## src/rtl/codec_stream_scheduler.sv

```systemverilog
// codec_stream_scheduler
//   Moves left/right sample pairs from the CODEC mic-in side to the line-out
//   side through a small first-word-fall-through FIFO. Playback is held off
//   until the FIFO has primed to PRIME_LEVEL pairs. Overflow (sample dropped
//   while full) and underflow (line-out slot with an empty FIFO while
//   playing) are reported as one-cycle pulses.
//
// Parameters
//   DATA_W       sample width per channel
//   DEPTH        FIFO depth in sample pairs (power of two, >= 2)
//   PRIME_LEVEL  pairs buffered before playback starts (1..DEPTH)
//
// Ports
//   clk, reset        clock, synchronous active-high reset
//   enable            streaming enable; low flushes the FIFO and re-primes
//   mute              zero the line-out data while still consuming samples
//   read_ready        CODEC has a mic-in sample (readdata_left/right)
//   write_ready       CODEC can take a line-out sample
//   read, write       combinational consume/produce strobes to the CODEC
//   writedata_*       line-out sample pair (zero when not popping or muted)
//   fill_level        pairs currently held in the FIFO
//   playing           high while in RUN
//   overflow          one-cycle pulse: mic-in sample discarded, FIFO full
//   underflow         one-cycle pulse: line-out slot with an empty FIFO
//
// Optional build macro
//   DROP_COUNT_EN     adds drop_count[15:0], a saturating count of overflow
//                     and underflow events (cleared by reset and enable=0)
module codec_stream_scheduler #(
  parameter int DATA_W      = 24,
  parameter int DEPTH       = 8,
  parameter int PRIME_LEVEL = 4
) (
  input  logic                       clk,
  input  logic                       reset,
  input  logic                       enable,
  input  logic                       mute,
  input  logic                       read_ready,
  input  logic                       write_ready,
  input  logic [DATA_W-1:0]          readdata_left,
  input  logic [DATA_W-1:0]          readdata_right,
  output logic                       read,
  output logic                       write,
  output logic [DATA_W-1:0]          writedata_left,
  output logic [DATA_W-1:0]          writedata_right,
  output logic [$clog2(DEPTH):0]     fill_level,
  output logic                       playing,
  output logic                       overflow,
  output logic                       underflow
`ifdef DROP_COUNT_EN
  ,
  output logic [15:0]                drop_count
`endif
);

  localparam int AW = $clog2(DEPTH);
  localparam logic [AW:0] FULL_CNT  = (AW+1)'(DEPTH);
  localparam logic [AW:0] PRIME_CNT = (AW+1)'(PRIME_LEVEL);
  localparam logic [AW:0] ONE_CNT   = (AW+1)'(1);
  localparam logic [AW-1:0] ONE_PTR = AW'(1);

  typedef enum logic {PRIME, RUN} state_t;

  state_t                  state, state_next;
  logic [2*DATA_W-1:0]     mem [DEPTH];
  logic [AW-1:0]           wr_ptr, rd_ptr;
  logic [AW:0]             count, count_next;
  logic                    full, empty;
  logic                    push, pop;
  logic                    drop, underrun;
  logic                    overflow_p1, underflow_p1;
  logic [2*DATA_W-1:0]     head;

`ifdef DROP_COUNT_EN
  logic [15:0]             drop_count_p1;

  function automatic logic [15:0] sat_add16(input logic [15:0] a, input logic [1:0] b);
    logic [16:0] s;
    s = {1'b0, a} + {15'b0, b};
    return s[16] ? 16'hFFFF : s[15:0];
  endfunction
`endif

  // Strobes and FIFO handshakes, all combinational from registered state
  assign read     = enable & read_ready;
  assign write    = enable & write_ready;
  assign full     = (count == FULL_CNT);
  assign empty    = (count == '0);
  assign pop      = write & (state == RUN) & ~empty;
  // A pop in the same cycle frees a slot, so a full FIFO still accepts.
  assign push     = read & (~full | pop);
  assign drop     = read & full & ~pop;
  assign underrun = write & (state == RUN) & empty;
  assign head     = mem[rd_ptr];

  assign {writedata_left, writedata_right} = (pop && !mute) ? head : '0;

  always_comb begin
    count_next = count;
    unique case ({push, pop})
      2'b10:   count_next = count + ONE_CNT;
      2'b01:   count_next = count - ONE_CNT;
      default: count_next = count;
    endcase
  end

  // FSM: next state
  always_comb begin
    state_next = state;
    if (!enable) begin
      state_next = PRIME;
    end else begin
      unique case (state)
        PRIME:   if (count_next >= PRIME_CNT) state_next = RUN;
        RUN:     if (underrun) state_next = PRIME;
        default: state_next = PRIME;
      endcase
    end
  end

  // FSM: state register
  always_ff @(posedge clk) begin
    if (reset) state <= PRIME;
    else       state <= state_next;
  end

  // Stage p0 -> p1: FIFO control and event pulses
  always_ff @(posedge clk) begin
    if (reset || !enable) begin
      wr_ptr       <= '0;
      rd_ptr       <= '0;
      count        <= '0;
      overflow_p1  <= 1'b0;
      underflow_p1 <= 1'b0;
    end else begin
      if (push) wr_ptr <= wr_ptr + ONE_PTR;
      if (pop)  rd_ptr <= rd_ptr + ONE_PTR;
      count        <= count_next;
      overflow_p1  <= drop;
      underflow_p1 <= underrun;
    end
  end

  // Sample storage; pointers alone define validity, so no reset here
  always_ff @(posedge clk) begin
    if (push) mem[wr_ptr] <= {readdata_left, readdata_right};
  end

`ifdef DROP_COUNT_EN
  always_ff @(posedge clk) begin
    if (reset || !enable) drop_count_p1 <= '0;
    else                  drop_count_p1 <= sat_add16(drop_count_p1, {1'b0, drop} + {1'b0, underrun});
  end
  assign drop_count = drop_count_p1;
`endif

  assign fill_level = count;
  assign playing    = (state == RUN);
  assign overflow   = overflow_p1;
  assign underflow  = underflow_p1;

endmodule
```

## config.mk

```make
export PLATFORM = asap7
export DESIGN_NAME = codec_stream_scheduler
export DESIGN_NICKNAME = d
export VERILOG_FILES = /design/src/rtl/codec_stream_scheduler.sv
export SDC_FILE = /design/constraint.sdc
export NUM_CORES = 1
export LEC_CHECK = 0
export ABC_AREA = 0
export BUFFER_PORTS_ARGS = -buffer_cell BUFx2_ASAP7_75t_R
export CELL_PAD_IN_SITES_DETAIL_PLACEMENT = 1
export CELL_PAD_IN_SITES_GLOBAL_PLACEMENT = 2
export CORE_UTILIZATION = 44
export CORNER = WC
export CTS_BUF_LIST = BUFx16f_ASAP7_75t_R
export DETAILED_ROUTE_END_ITERATION = 10
export PLACE_DENSITY = 0.82
export SETUP_SLACK_MARGIN = 15.0
export SLEW_MARGIN = 20
export SYNTH_ARGS = -nofsm -noshare
export SYNTH_HDL_FRONTEND = slang
export SYNTH_SLANG_ARGS = --single-unit
```

## constraint.sdc

```tcl
# times in ps, capacitances in fF
create_clock -name clk -period 727 [get_ports clk]
set_clock_uncertainty 5 [all_clocks]
set_input_delay 145.4 -clock clk [delete_from_list [all_inputs] [get_ports clk]]
set_output_delay 145.4 -clock clk [all_outputs]
set_load 2 [all_outputs]
```

### After elaboration in Yosys (flattened, before gate mapping)

Memories as Yosys holds them, arrays and structs flattened. A register that Yosys moved wholly into a read port is not among the register bits.
Cells that the tools add are included.
Widths: inputs -> output; s select.

| cells by class | value |
|---|---|
| divide/modulo/power cells | 0 |
| multiplexer cells | 9 |
| magnitude comparators | 1 |
| add/sub/neg operators | 4 |
| multiply operators | 0 |
| shift-type cells | 0 |
| eq/ne operators | 3 |
| reductions and logical operators | 6 |
| bitwise logic cells | 14 |

Operator list:

| cell | count |
|---|---|
| $mux 48 | 1 |
| $and 1x1->1 | 8 |
| $pmux 4 s2 | 1 |
| $add 3x1->3 const B | 2 |
| $mux 3 | 2 |
| $not 1->1 | 5 |
| $add 4x1->4 const B | 1 |
| $eq 4x4->1 const B | 1 |
| $ge 4x3->1 const B | 1 |
| $logic_not 4->1 | 1 |
| $mux 1 | 4 |
| $sub 4x1->4 const B | 1 |
| $eq 2x1->1 const B | 1 |
| $eq 2x2->1 const B | 1 |
| $logic_not 1->1 | 2 |
| $pmux 1 s2 | 1 |
| $reduce_or 2->1 | 1 |
| $logic_and 1x1->1 | 1 |
| $logic_or 1x1->1 | 1 |
| $or 1x1->1 | 1 |

| word-level totals | value |
|---|---|
| RAM bits | 384 |
| word-level logic and storage cells | 44 |
| output and inout port bits | 57 |
| latch bits | 0 |
| memories | 1 |
| flip-flop bits (word level) | 13 |
| memory bits (read-only) | 0 |

Memories:

| name | depth | width | read ports | clocked after Yosys merged registers in | wr ports | line | text |
|---|---|---|---|---|---|---|---|
| mem | 8 | 48 | 1 | 1 | 1 | 65 | `logic [2*DATA_W-1:0] mem [DEPTH];` |

### Depth between registers and ports, before layout

Gate-level depths: netlist (run 1).

| logic depth | value |
|---|---|
| depth after elaboration | 10 |
| gate-level depth with buffers | 9 |

### Worst setup path before layout (run 1)

No wires, ideal clock.

| timing path | value |
|---|---|
| kind | input -> output |
| from | in enable |
| to | out writedata_left[10] |
| arrival | 406.4 ps |
| stages on the path | 6 |
| path slack | 170.2 ps |
| data required time | 576.6 ps |
| cells stage by stage | NAND2x2 -> OR3x1 -> NOR2x1 -> BUFx2 -> BUFx2 -> AND3x1 |

| on the way | value |
|---|---|
| longest elaborated chain between the ends | 5 |

RTL lines:

| element | line | text |
|---|---|---|
| start, declared | 36 | `input logic enable,` |
| $and 1x1->1 | 86 | `assign write = enable & write_ready;` |
| $and 1x1->1 (2 in series) | 89 | `assign pop = write & (state == RUN) & ~empty;` |
| $logic_and 1x1->1 | 96 | `assign {writedata_left, writedata_right} = (pop && !mute) ? head : '0;` |
| $mux 48 | 96 |  |
| end, declared | 44 | `output logic [DATA_W-1:0] writedata_left,` |

No other way between the ends.

==> results.ini, run 1 <==
[worst_setup_path]
arrival_ps=545
cp_cell_sequence=INVx3 -> BUFx6f -> OA211x2 -> OR3x1 -> AND3x1 -> BUFx2
r2r-start=fill_level[2]
crit_fanout=49
crit_path_start_kind=register
r2r_setup_slack_ps=138
cp_slowest_cell=DFFHQNx3
worst_path_largest_cell_delay_ps=117
r2r_cells=9
required_ps=577
timing.rr.end=mem[1][33]
path_class=reg -> out
end_kind=primary output

[routing]
viasPerCell=7.38
drt-m2-wl_mm=2.53
route.m3.wl_mm=2.74
ant_nets=0
dr.first_iter.drc_count=299
wl_per_cell_um=2.37
drc=0
routed_wl_mm=5.72
dr_total_vias=17848
firstDrtPassIters=4
m4_length_um=324

[worst_hold_path]
hold_path_end=overflow
worstHoldStart=reset
hold_depth=3
hp-class=in -> reg

[die]
num_rows=92
die_h_um=27.1
ios=111
die_w_um=27.1
core-area_um2=624
initial_core_util_pct=44.6
fp.dieArea_um2=737

[power]
power.density_mw_per_mm2=4000
total_power_uw=1160
power.share.combinational_pct=12.6
p_sw_uw=270
p_leak_uw=3.70
intPower_uw=885
switching_share_pct=23.3
peakVddDrop_v=0.00201
p_seq_share_pct=52.5
clkPwrFrac_pct=34.9

[synthesis]
synth-seq-cells=400
ys.flop_type=DFFHQNx1
ys_types=31
synth-compound-area-share_pct=22.5
ys_seq_area_share_pct=41.9
async_flop_share_pct=0
syn_avg_cell_area_um2=0.130
syn_inst=2134
synth_xor_area_share_pct=0.288
netlist_area_um2=278
synth_comb_area_leader=simple AND/OR/NAND/NOR gates
ys_warn_count=1
synth-simple-area-share_pct=24.2
synthAdderAreaFrac_pct=0.0733
synth_fp_nets=2189

[sta]
holdWs_ps=65.7
fmax_ghz=1.44
setup_tns_ps=0
rsz0062_at_grt=false
period_minus_slack_ps=696
hold_viol_final=0
maxSlewHeadroom_pct=27.3
tightest_slew_ps=233
min_period_over_period_pct=95.7
slew_viol_final=0
setup_viol=0

[place]
placedCellCount=2366
io_buffers=110
gp_congestion=0.540
place_area_um2=278
detailed_place_hpwl_mm=3.64

[finish]
instances_no_fill=2418
register_area_um2=117
stdcell_area_um2=289
multi_input_area_um2=131
nNetsFinal=2225
drive_gt1_share_pct=35.8
fillers=3972
diodes=0
areaGrowthSynthToFinish_pct=4.02

[clocking]
cts.sinks=400
clock_latency_ps=107
cts_tree=built
cts_hold_buf=0
ctsHtreeMaxLevel=1
cts_root_buf=BUFx16f
clk_path_buf_depth=3
cts_buffers=24
clkTransAtPathRegs_ps=23

[global_route]
gr-total-overflow=0
grt_util_all_layers_pct=9.18
grt_pass1_wl_mm=8.86
grt_pass1_vias=17108
grt_max_degree=75

[run_status]
status=complete, no violations

[job]
cap_violations=0

registers in the layout, indices dropped and copies added, names as in the netlist, named ones only:
name	cells
playing	1
fill_level	4
mem	384
underflow	1
wr_ptr	3
overflow	1
rd_ptr	3
layout by cell type, fill, tap and decap left out, types with 3 or more instances in the layout:
master	netlist	routed
OA21x2	338	338
AND3x1	56	56
BUFx16f	0	29
BUFx6f	37	22
OR3x1	100	100
BUFx2	91	134
BUFx3	8	12
DFFHQNx3	0	3
NAND2x1	532	532
INVx1	206	205
INVx3	0	7
OA211x2	195	195
BUFx5	0	5
AO21x1	50	50
AND2x2	8	8
XNOR2x2	4	4
DFFHQNx1	400	397
NOR2x1	49	49
BUFx4f	0	6
INVx2	2	9
OR5x1	7	7
kinds of logic after synthesis:
family | count (synthesis)
adder cells (fa/ha/maj) | 1
AO/OA/AOI/OAI | 588
AND/OR/NAND/NOR | 762
flip-flops | 400
XOR/XNOR | 5
buffers and inverters | 378
layer usage:
layer | GRT usage [%] | share of wire [%] | vias to the layer above
M2 | 22.8 | 44 | 10118
M6 | 0 | 0 | 0
M4 | 1.51 | 5.7 | 105
M5 | 1.68 | 2.3 | 0
M3 | 18.6 | 48 | 538
M1 | - | - | 7087
M7 | 0 | 0 | -
Yosys cell counts (all sizes together), types with 2 or more instances:
cell type	instances	area, um2
NAND2	533	46.7
DFFHQN	400	117
OA21	338	34.5
INV	208	9.13
OA211	195	22.7
BUF	170	21.7
OR3	100	8.75
AND3	56	4.90
AO21	50	4.37
NOR2	49	4.29
AND2	8	0.700
OR5	7	0.816
XNOR2	4	0.642
AND4	2	0.204
OR2	2	0.175
OR4	2	0.204
metrics by stage:
step | utilization, % | setup slack [ps]
final | 46.4 | 31.4
after global routing | 46.4 | 15.2
after CTS | 46.3 | 17.9
after detailed placement | 44.6 | 86.4
after global placement | 44.6 | 89.3
after floorplan | - | 170
worst max-delay path, delay by kind of cell (launching register included):
| family | cells | cell delay (ps) |
|---|---|---|
| and+or+nand+nor | 2 | 79 |
| DFF | 1 | 117 |
| buffers and inverters | 3 | 174 |
| AOI/OAI and AO/OA | 1 | 55 |
worst max path at each step:
stage                   from                  to  slack [ps]  cells after the start
floorplan             enable  writedata_left[10]         170                      6
global placement      enable  writedata_left[11]          89                      7
detailed placement    enable  writedata_left[10]          86                      7
CTS                 register  writedata_left[22]          18                      5
global route        register  writedata_left[22]          15                      5
finish              register  writedata_right[0]          31                      6
cell type report:
class / count / share of cell area (%)
repair buffers: 180 / 5.35
inverters: 208 / 3.17
clock inverters: 14 / 0.403
clock buffers: 29 / 3.21
well taps: 231 / 2.33
flip-flops and latches: 400 / 40.3
multi-input cells: 1356 / 45.2
timing repair:
item | 4_1_cts | 5_1_grt
setup buffers | 5 | 2
endpoints found under the hold margin | 0 | 0
setup endpoints to repair | 48 | 32
gates resized for setup | 5 | 8
power by group through the flow:
stage / Combinational, uW / Sequential (uW) / Clock, uW
2_1_floorplan: 126 / 620 / 0
5_1_grt: 154 / 610 / 425
6_report: 146 / 608 / 405
3_3_place_gp: 143 / 623 / 0
4_1_cts: 146 / 609 / 410
3_5_place_dp: 145 / 624 / 0
No activity file was read; power rests on OpenSTA's default activity.
==> run 2: changes to the inputs <==
--- a/config.mk
+++ b/config.mk
@@ -9,6 +9,7 @@
 export BUFFER_PORTS_ARGS = -buffer_cell BUFx2_ASAP7_75t_R
 export CELL_PAD_IN_SITES_DETAIL_PLACEMENT = 1
 export CELL_PAD_IN_SITES_GLOBAL_PLACEMENT = 2
+export CORE_MARGIN = 2
 export CORE_UTILIZATION = 44
 export CORNER = WC
 export CTS_BUF_LIST = BUFx16f_ASAP7_75t_R
==> run 2 against run 1 <==
Against the previous run: routed wire length up 1.8%; critical path depth shrank 1; clock power decreased by 1%; worst hold slack worse by 5.3 ps; sequential power about the same.
==> results.ini, run 2 (synthesized netlist as in run 1, its figures left out) <==
[run_status]
status=complete, no violations

[worst_setup_path]
required_ps=577
cp_num_buf_inv=2
end_kind=primary output
worst_path_largest_cell_delay_ps=117
cp_cell_sequence=BUFx8 -> OA211x2 -> OR3x1 -> AND3x1 -> BUFx2
path_class=reg -> out
crit_fanout=96
cp_top_family=buffers and inverters
cp_slowest_cell=DFFHQNx3
crit_path_start_kind=register
arrival_ps=542

[place]
place_area_um2=276
placedCellCount=2308
detailed_place_hpwl_mm=3.61
gp_congestion=0.539
dp_slack_ps=83.0
io_buffers=110

[routing]
m4_length_um=364
drt-m2-wl_mm=2.52
wl_per_cell_um=2.46
dr.first_iter.drc_count=351
viasPerCell=7.57
drc=0
routed_wl_mm=5.83
ant_nets=0
route.m3.wl_mm=2.81
firstDrtPassIters=3
dr_total_vias=17894

[die]
die_w_um=29.1
core-area_um2=622
initial_core_util_pct=44.7
fp.dieArea_um2=850
die_h_um=29.1
num_rows=92
ios=111

[finish]
top_register=mem
final_cell_mix=NAND2x1 (532), DFFHQNx1 (397), OA21x2 (338), INVx1 (206), OA211x2 (195)
areaGrowthSynthToFinish_pct=3.25
largest_reg_flops=384
stdcell_area_um2=287
nNetsFinal=2217
mostFrequentLayoutCell=NAND2x1
drive_gt1_share_pct=35.5
diodes=0
instances_no_fill=2364

[sta]
period_minus_slack_ps=692
setup_viol=0
min_period_over_period_pct=95.2
setup_tns_ps=0
hold_viol_final=0
slew_viol_final=0
maxSlewHeadroom_pct=26.8
rsz0062_at_grt=false
fmax_ghz=1.44
tightest_slew_ps=234
finalWorstSetupSlack_ps=34.9

[power]
peakVddDrop_v=0.00174
power.density_mw_per_mm2=4010
p_leak_uw=3.69

[global_route]
gr-total-overflow=0
grt_pass1_wl_mm=9.07
grt_max_degree=97
grt_pass1_vias=17128
grt_util_all_layers_pct=8.02

[clocking]
clock_latency_ps=107
cts.sinks=400
cts_buffers=24
ctsHtreeMaxLevel=1
cts_hold_buf=0
clkTransAtPathRegs_ps=24
cts_tree=built
cts_root_buf=BUFx16f
clk_path_buf_depth=3

[worst_hold_path]
hp-class=in -> reg

[job]
cap_violations=0

==> run 2: cell count changes in the layout (fill, tap and decap cells not counted), moves of 2 or more <==
cell	previous run	this run
BUFx4f	6	0
BUFx5	5	11
BUFx12f	0	2
BUFx6f	22	19
INVx6	0	2
BUFx2	134	128
==> run 2: final timing paths <==
path              cells past startpoint                   to          start  slack [ps]
setup reg to reg                      7           mem[6][31]  fill_level[2]         148
setup / recovery                      5  writedata_right[14]       register          35
hold reg to reg                       2            mem[5][1]      mem[5][1]          92
hold / removal                        3             overflow          reset          60
==> run 2: stage by stage <==
| stage | util (%) | hold WS (ps) | power (uW) |
|---|---|---|---|
| 2_1_floorplan | - | 90.1 | 746 |
| 3_3_place_gp | 44.3 | 92.2 | 766 |
| 3_5_place_dp | 44.3 | 92.2 | 768 |
| 4_1_cts | 46.0 | 53.9 | 1160 |
| 5_1_grt | 46.2 | 57.7 | 1180 |
| 6_report | 46.2 | 60.5 | 1150 |
==> run 2: area by class of cell <==
class	count	area (um2)
well taps	184	5.37
fillers	3934	335
multi-input cells	1356	131
repair buffers	172	15.0
clock buffers	28	8.98
flip-flops and latches	400	117
inverters	208	9.20
clock inverters	16	1.14
==> run 2: power by group <==
group	switching (uW)	internal, uW
combinational	51.8	91.3
sequential	32.5	574
clock	187	213
==> run 2: layer usage <==
metal  global-route usage, %  vias up  part of all wire [%]
M7                         0        -                     0
M6                         0        0                     0
M5                      1.39        0                   2.3
M4                      1.79      105                   6.2
M3                      16.5      522                    48
M2                      19.1    10195                    43
M1                         -     7072                     -
==> run 2: what timing repair did <==
| action | in CTS | in global routing |
|---|---|---|
| setup buffers | 7 | 3 |
| setup endpoints to repair | 48 | 42 |
| resized for setup | 2 | 4 |
==> run 2: worst register-to-register path, stage by stage, from the launching register on <==
cell	delay (ps)
DFFHQNx1	86
BUFx2	49
AND3x1	34
OA211x2	74
OR5x1	102
BUFx6f	73
NAND2x1	89
OA21x2	41
==> run 3: changes to the inputs <==
--- a/config.mk
+++ b/config.mk
@@ -9,12 +9,12 @@
 export BUFFER_PORTS_ARGS = -buffer_cell BUFx2_ASAP7_75t_R
 export CELL_PAD_IN_SITES_DETAIL_PLACEMENT = 1
 export CELL_PAD_IN_SITES_GLOBAL_PLACEMENT = 2
-export CORE_MARGIN = 2
-export CORE_UTILIZATION = 44
+export CORE_MARGIN = 0.5
+export CORE_UTILIZATION = 30
 export CORNER = WC
 export CTS_BUF_LIST = BUFx16f_ASAP7_75t_R
 export DETAILED_ROUTE_END_ITERATION = 10
-export PLACE_DENSITY = 0.82
+export PLACE_DENSITY = 0.59
 export SETUP_SLACK_MARGIN = 15.0
 export SLEW_MARGIN = 20
 export SYNTH_ARGS = -nofsm -noshare
==> run 3 against run 2 <==
Against the previous run: utilization decreased by 15 points; clock-buffer cell count unchanged; sequential share of layout area decreased by 0.50 points; clock power about the same; critical path type unchanged; via count increased by 0.17%; flip-flop and latch count unchanged; first-iteration DRC count decreased by 22%; largest power group unchanged; worst hold slack improved by 0.98 ps; critical endpoint is now writedata_right[21]; fmax decreased by 0.88%.
==> results.ini, run 3 (synthesized netlist as in run 1, its figures left out) <==
[die]
die_w_um=31.5
die_h_um=31.5
core-area_um2=919
num_rows=112
ios=111
initial_core_util_pct=30.3
fp.dieArea_um2=990

[clocking]
clk_path_buf_depth=3
cts_buffers=26
cts.sinks=400
cts_hold_buf=0
clock_latency_ps=109
cts_tree=built
ctsHtreeMaxLevel=1
clkTransAtPathRegs_ps=23
cts_root_buf=BUFx16f

[worst_setup_path]
crit_path_start_kind=register
end_kind=primary output
crit_fanout=34
required_ps=577
arrival_ps=548
path_class=reg -> out

[global_route]
gr-total-overflow=0
grt_pass1_wl_mm=9.65
grt_most_used_layer=M2
grt_use_m3_pct=15.1
grt_pass1_vias=17239
grt_util_all_layers_pct=7.63
use_m4_pct=1.31
grt_max_degree=97
grtUsagem2_pct=19.6

[finish]
diodes=0
mostFrequentLayoutCell=NAND2x1
nNetsFinal=2225
fillers=5019
drive_gt1_share_pct=35.4
largest_reg_flops=384
areaGrowthSynthToFinish_pct=4.54
top_register=mem
final_cell_mix=NAND2x1 (532), DFFHQNx1 (397), OA21x2 (338), INVx1 (215), OA211x2 (195)
instances_no_fill=2471
stdcell_area_um2=291

[sta]
rsz0062_at_grt=true
setup_tns_ps=0
period_minus_slack_ps=698
holdWs_ps=61.5
hold_viol_final=0
min_period_over_period_pct=96.0
setup_viol=0
fmax_ghz=1.43
maxSlewHeadroom_pct=30.8
slew_viol_final=0
tightest_slew_ps=221

[place]
detailed_place_hpwl_mm=3.91
gp_congestion=0.520
place_area_um2=280
placedCellCount=2417
io_buffers=110

[power]
power.density_mw_per_mm2=3980
p_leak_uw=3.71
peakVddDrop_v=0.00224

[worst_hold_path]
hp-class=in -> reg

[run_status]
status=complete, no violations

[routing]
wl_per_cell_um=2.58
dr.first_iter.drc_count=273
ant_nets=0
firstDrtPassIters=4
routed_wl_mm=6.37
drc=0
dr_total_vias=17924
viasPerCell=7.25

[job]
cap_violations=0

-- run 3: metal layers --
metal / share of wire (%) / wire (um)
M2: 48 / 3030
M3: 46 / 2950
M4: 4.0 / 253
M5: 2.0 / 129
M6: 0 / 0
M7: 0 / 0
-- run 3: timing repair --
item                       4_1_cts  5_1_grt
setup buffers                    4        2
resized for setup                6        7
setup endpoints to repair       48       32
-- run 3: report_power, final --
group          switching [uW]  leakage [uW]  internal (uW)  total, uW
combinational            52.6          2.19           91.6        146
clock                     191         0.212            212        403
sequential               32.2          1.31            575        608
total                     275          3.71            878       1160
-- run 3: critical path: stages (launching register included) --
cell and delay (ps):
DFFHQNx3 110, BUFx2 44, BUFx6f 37, BUFx10 54, OA211x2 60, OR3x1 55, AND3x1 31, BUFx2 33
-- run 3: final cells by class --
| class | count | area, um2 | area share, % |
|---|---|---|---|
| inverter | 208 | 9.21 | 3.17 |
| timing repair buffer | 178 | 15.6 | 5.35 |
| clock inverter | 20 | 1.33 | 0.456 |
| tap | 281 | 8.19 | 2.82 |
| sequential | 400 | 117 | 40.1 |
| multi-input combinational | 1356 | 131 | 45.0 |
| clock buffer | 28 | 8.98 | 3.09 |
-- run 3: final timing paths --
kind,startpoint,endpoint,depth (start not counted),slack (ps)
setup / recovery,register,writedata_right[21],7,29
hold / removal,reset,overflow,3,61
setup reg to reg,fill_level[2],mem[6][19],7,142
hold reg to reg,mem[3][36],mem[3][36],2,92
-- run 3: through the flow --
stage               total power [uW]  util (%)  setup slack (ps)
global placement                 769      30.4              51.8
floorplan                        746         -               170
finish                          1160      31.6              28.7
CTS                             1170      31.6              16.8
detailed placement               770      30.4              44.6
global route                    1190      31.6              11.3
